### config.mk
export PLATFORM = ihp-sg13g2
export DESIGN_NAME = led16_ctrl
export DESIGN_NICKNAME = d
export VERILOG_FILES = /design/src/rtl/led16_ctrl.sv
export SDC_FILE = /design/constraint.sdc
export NUM_CORES = 1
export LEC_CHECK = 0
export BUFFER_PORTS_ARGS = -buffer_cell sg13g2_buf_2
export CORE_AREA = 20 20 83 86
export CTS_BUF_LIST = sg13g2_buf_8
export DETAILED_ROUTE_END_ITERATION = 7
export DIE_AREA = 0 0 103 106
export PLACE_DENSITY = 0.55
export SYNTH_ARGS = -nofsm -noshare
export SYNTH_HDL_FRONTEND = slang
export SYNTH_SLANG_ARGS = --single-unit
### constraint.sdc
create_clock -name clk -period 0.8 [get_ports clk]
set_input_delay 0.16 -clock clk [delete_from_list [all_inputs] [get_ports clk]]
set_output_delay 0.16 -clock clk [all_outputs]
set_load 0.03 [all_outputs]
### src/rtl/led16_ctrl.sv
// led16_ctrl -- front-panel controller feeding the en/mod pins of led16_drv.
//
// Two raw push-buttons are synchronised, debounced and turned into one-cycle
// press pulses. A three-state run/pause FSM (IDLE/RUN/PAUSE) converts those
// pulses into registered en and mod levels.
//
// Parameters:
//   DB_CYCLES - synchronised cycles a button must hold a new level (>= 2)
//   TIMEOUT   - RUN-state idle limit in cycles (>= 2); only used when the
//               macro LED16_CTRL_TIMEOUT_EN is defined
//
// Optional feature macro: LED16_CTRL_TIMEOUT_EN
//   defined   : RUN returns to IDLE after TIMEOUT cycles without a press
//   undefined : RUN persists indefinitely, TIMEOUT is ignored
//
// Ports:
//   clk     in  1  system clock, rising edge
//   rst_n   in  1  asynchronous active-low reset
//   btn_run in  1  raw run/pause button, active-high, asynchronous, bouncy
//   btn_mod in  1  raw mode button, active-high, asynchronous, bouncy
//   en      out 1  enable to led16_drv (registered)
//   mod     out 1  mode select to led16_drv (registered)
//   state   out 2  FSM state: IDLE=0, RUN=1, PAUSE=2 (registered)

// led16_ctrl_btn -- one button input path: 2-flop synchroniser, debouncer
// and rising-edge press detector.
//
// Ports:
//   clk   in  1  system clock
//   rst_n in  1  asynchronous active-low reset
//   btn   in  1  raw asynchronous button
//   press out 1  one-cycle pulse when the debounced level rises
module led16_ctrl_btn #(
    parameter int unsigned DB_CYCLES = 16
) (
    input  logic clk,
    input  logic rst_n,
    input  logic btn,
    output logic press
);

    localparam int unsigned CW = (DB_CYCLES > 1) ? $clog2(DB_CYCLES) : 1;
    localparam logic [CW-1:0] CNT_MAX = CW'(DB_CYCLES - 1);

    logic          s1;
    logic          s2;
    logic          db;
    logic          db_q;
    logic [CW-1:0] cnt;

    always_ff @(posedge clk or negedge rst_n) begin
        if (!rst_n) begin
            s1   <= 1'b0;
            s2   <= 1'b0;
            db   <= 1'b0;
            db_q <= 1'b0;
            cnt  <= '0;
        end else begin
            s1   <= btn;
            s2   <= s1;
            db_q <= db;
            // Any cycle where the synchronised level agrees with the accepted
            // level restarts the count, so short glitches are discarded.
            if (s2 == db) begin
                cnt <= '0;
            end else if (cnt == CNT_MAX) begin
                db  <= s2;
                cnt <= '0;
            end else begin
                cnt <= cnt + CW'(1);
            end
        end
    end

    // Rising edge of the debounced level only; releases give no pulse.
    assign press = db & ~db_q;

endmodule

module led16_ctrl #(
    parameter int unsigned DB_CYCLES = 16,
    parameter int unsigned TIMEOUT   = 1000
) (
    input  logic       clk,
    input  logic       rst_n,
    input  logic       btn_run,
    input  logic       btn_mod,
    output logic       en,
    output logic       mod,
    output logic [1:0] state
);

    typedef enum logic [1:0] {
        IDLE  = 2'd0,
        RUN   = 2'd1,
        PAUSE = 2'd2
    } state_t;

    state_t st;
    logic   pr;
    logic   pm;

    led16_ctrl_btn #(
        .DB_CYCLES (DB_CYCLES)
    ) u_btn_run (
        .clk   (clk),
        .rst_n (rst_n),
        .btn   (btn_run),
        .press (pr)
    );

    led16_ctrl_btn #(
        .DB_CYCLES (DB_CYCLES)
    ) u_btn_mod (
        .clk   (clk),
        .rst_n (rst_n),
        .btn   (btn_mod),
        .press (pm)
    );

`ifdef LED16_CTRL_TIMEOUT_EN
    localparam int unsigned TW = (TIMEOUT > 1) ? $clog2(TIMEOUT) : 1;
    localparam logic [TW-1:0] TO_MAX = TW'(TIMEOUT - 1);

    logic [TW-1:0] idle_cnt;
    logic          expire;

    assign expire = (st == RUN) && (idle_cnt == TO_MAX);

    // Counts idle cycles while in RUN; any press, any other state, or the
    // expiry itself returns it to zero, so entry to RUN always starts at 0.
    always_ff @(posedge clk or negedge rst_n) begin
        if (!rst_n) begin
            idle_cnt <= '0;
        end else if ((st == RUN) && !pr && !pm && !expire) begin
            idle_cnt <= idle_cnt + TW'(1);
        end else begin
            idle_cnt <= '0;
        end
    end
`else
    logic expire;

    assign expire = 1'b0;

    // TIMEOUT has no effect in this build; this empty block only references
    // it so the parameter list stays identical across builds.
    if (TIMEOUT < 2) begin : g_timeout_unused
    end
`endif

    // Single registered FSM; en/mod change only on the edge where the FSM
    // transitions or acts. A run press always beats a mode press.
    always_ff @(posedge clk or negedge rst_n) begin
        if (!rst_n) begin
            st  <= IDLE;
            en  <= 1'b0;
            mod <= 1'b0;
        end else begin
            case (st)
                IDLE: begin
                    if (pr) begin
                        st <= RUN;
                        en <= 1'b1;
                    end else if (pm) begin
                        mod <= ~mod;
                    end
                end
                RUN: begin
                    if (pr) begin
                        st <= PAUSE;
                        en <= 1'b0;
                    end else if (pm) begin
                        mod <= ~mod;
                    end else if (expire) begin
                        st <= IDLE;
                        en <= 1'b0;
                    end
                end
                PAUSE: begin
                    if (pr) begin
                        st <= RUN;
                        en <= 1'b1;
                    end else if (pm) begin
                        st  <= IDLE;
                        mod <= 1'b0;
                    end
                end
                default: begin
                    st  <= IDLE;
                    en  <= 1'b0;
                    mod <= 1'b0;
                end
            endcase
        end
    end

    assign state = st;

endmodule

==> qor.tcl <==
set qor(tritoncts_clock_tree) {built}
set qor(antenna_found_initial) 0
set qor(yosys-top-cells-count) {20 x dfrbpq_1, 9 x nor2_1, 5 x nand2b_1, 4 x xnor2_1, 4 x xor2_1}
set qor(synth-seq-area-share_pct) 70.2
set qor(critical_path.startpoint_type) {flop}
set qor(final-setup-viol-count) 0
set qor(routed_wl_um) 1530
set qor(globalplace.congestion) 0.473
set qor(route.detailed.drc) 0
set qor(grt_start_max_net_pins) 9
set qor(gr-usage-all-layers_pct) 2.39
set qor(worst_hold_path.num_cells) 1
set qor(status) {complete, no violations}
set qor(worst_slew_slack_as_a_fraction_of_its_limit_pct) 93.4
set qor(nFillCells) 225
set qor(synth_compound_area_share_pct) 2.73
set qor(post_cts_resize_count) 0
set qor(synth_comb_area_leader) {simple AND/OR/NAND/NOR gates}
set qor(post_cts_hold_buffer_count) 0
set qor(routed_wire_length_per_instance_um) 20.7
set qor(cts_made_buffers) 5
set qor(worst_setup_hold_path_clk_slew_ns) 0.02
set qor(mappedNetlistArea_um2) 1400
set qor(setup-tns-final_ns) 0
set qor(vias_per_cell) 5.72
set qor(clock_latency_ns) 0.14
set qor(hold_class) {input pin to flop}
set qor(antenna-diode-count) 0
set qor(leakage_nw) 146
set qor(antenna_left) 0
set qor(grt_setup_unrepaired) {no}
set qor(core_area_um2) 3770
set qor(areaGrowthSynthToFinish_pct) 14.7
set qor(critical-path-slowest-cell) {dfrbpq_1}
set qor(min_cycle_time_layout_ns) 0.677
set qor(slew_at_the_pin_closest_to_its_max_slew_limit_ns) 0.166
set qor(yosys_warnings) 1
set qor(drt_pass1_iterations) 3
set qor(detailedPlacementHpwl_um) 1120
set qor(cts.sinks) 20
set qor(worst_ep_arrival_time_ns) 0.52
set qor(die_y_um) 106
set qor(synth.most_common_cell) {dfrbpq_1}
set qor(max_cap_violations) 0
set qor(synth_largest_area_cell) {dfrbpq_1}
set qor(synthTopCellsByArea) {dfrbpq_1 70%, nor2_1 4.7%, xnor2_1 4.2%}
set qor(ios) 8
set qor(synthSimpleGateAreaFrac_pct) 13.7
set qor(pins_over_their_fanout_limit) 0
set qor(synthesis.area_per_instance_um2) 23.3
set qor(cellPowerDensity_nw_per_um2) 1350
set qor(timing_limited_maximum_frequency_mhz) 1480
set qor(synthFlopType) {dfrbpq_1}
set qor(worst-r2r-cell-count) 3
set qor(global_route_wire_length_before_repair_um) 2520
set qor(post-route-period-util_pct) 84.7
set qor(synth.ff_latch_count) 20
set qor(total_count_of_hold_check_failures_in_the_final_report) 0
set qor(cts.path.max_buffers) 2
set qor(clk_root_buffer_cell) {buf_8}
set qor(floorplan.die_area_um2) 10900
set qor(finalNetCount) 80
set qor(ir_drop_mv) 4.05
set qor(worst-path-stages) 1
set qor(port_buffers) 7
set qor(drive_above_1_share_pct) 20.3
set qor(tap_cells) 0
set qor(synthesized_instance_count) 60
set qor(post-cts-setup-buffer-count) 0
set qor(first_global_vias) 447
set qor(synth.top_cell.area_share_pct) 70.2
set qor(synth.lib_cells_used.distinct) 14
set qor(yosys.area_share.xor_xnor_pct) 8.32
set qor(max_stage_delay_ns) 0.23
set qor(cts_htree_levels) 2
set qor(final.setup_skew_ns) 0.000772
set qor(detailedRoute.firstIterationViolations) 24
set qor(synth.area.mux_share_pct) 3.90
set qor(initial_utilization_pct) 37.0
set qor(die_w_um) 103
set qor(crit_path_cell_trace) {buf_2}
set qor(rows) 16
set qor(highest_net_fanout_along_the_worst_path) 6
set qor(util_after_layout_pct) 42.4
set qor(timing.critical_path.buf_inv) 1
set qor(cp_top_family) {flip-flops}
set qor(critPathRequiredTime_ns) 0.64
set qor(grt_remaining_overflow) 0
set qor(total_via_count_after_detailed_routing) 423
set qor(cp-end-kind) {output pin}
set qor(path_class) {flop to output pin}
set qor(synth_nets) 64
set qor(final_number_of_max_transition_violations) 0
==> logic make-up (layout without fill, tap and decap cells) <==
group                  count (synthesis)  in the layout
AO/OA/AOI/OAI                          4              4
XOR/XNOR                               8              8
buffers and inverters                  3             17
flip-flops                            20             20
multiplexers                           3              3
AND/OR/NAND/NOR                       22             22
==> worst paths after layout <==
kind | from | endpoint | slack [ns]
worst max-delay path | state[0] | state[0] | 0.12
worst min-delay path | btn_mod | u_btn_mod.s1 | 0.11
worst max register to register | u_btn_run.db | mod | 0.13
worst min register to register | u_btn_run.s1 | u_btn_run.s2 | 0.19
max in group asynchronous | rst_n | en | 0.36
min in group asynchronous | rst_n | u_btn_mod.cnt[0] | 0.26
==> layer usage <==
metal   global-route usage (%)  routed length [µm]
Metal5                       0                   0
Metal2                    5.38                 699
Metal3                    4.31                 829
Metal4                       0                   2
==> worst register-to-register path: cells and delay by family, from the launching register on <==
family | cells | stage delay [ns]
flip-flops | 1 | 0.21
multiplexers | 1 | 0.16
AND/OR/NAND/NOR | 2 | 0.18
==> registers in the layout (all words and copies together), names as in the netlist <==
| register | count |
|---|---|
| u_btn_mod.s2 | 1 |
| u_btn_run.s1 | 1 |
| u_btn_mod.db | 1 |
| u_btn_run.s2 | 1 |
| u_btn_mod.s1 | 1 |
| u_btn_mod.cnt | 4 |
| u_btn_run.db_q | 1 |
| u_btn_mod.db_q | 1 |
| en | 1 |
| u_btn_run.cnt | 4 |
| state | 2 |
| u_btn_run.db | 1 |
| mod | 1 |
==> power breakdown <==
group	switching [mW]	internal [mW]
registers	0.0202	1.39
logic	0.0294	0.0256
clock network	0.238	0.459
==> cell type report <==
| class | count | area (µm²) | share of cell area, % |
|---|---|---|---|
| multi-input combinational | 37 | 399 | 24.9 |
| sequential | 20 | 980 | 61.2 |
| inverter | 3 | 16.3 | 1.02 |
| timing repair buffer | 9 | 87.1 | 5.44 |
| clock buffer | 5 | 118 | 7.37 |
==> metrics by stage <==
step | worst slack, ns | hold slack [ns] | power (mW) | cells | cell area [µm²]
floorplan | 0.165 | 0.184 | 1.45 | 60 | 1400
global placement | 0.157 | 0.185 | 1.48 | 69 | 1480
detailed placement | 0.130 | 0.186 | 1.48 | 69 | 1480
CTS | 0.107 | 0.103 | 2.18 | 74 | 1600
global route | 0.0821 | 0.0992 | 2.23 | 74 | 1600
finish | 0.123 | 0.108 | 2.16 | 74 | 1600
==> layout by cell type, fill, tap and decap left out <==
| cell type | count |
|---|---|
| a21oi_1 | 1 |
| a22oi_1 | 1 |
| buf_2 | 8 |
| buf_4 | 1 |
| buf_8 | 5 |
| dfrbpq_1 | 20 |
| inv_1 | 3 |
| mux2_1 | 3 |
| nand2_1 | 2 |
| nand2b_1 | 5 |
| nand2b_2 | 1 |
| nand3_1 | 2 |
| nand4_1 | 3 |
| nor2_1 | 9 |
| o21ai_1 | 2 |
| xnor2_1 | 4 |
| xor2_1 | 4 |
(Power assumes the default switching activity.)
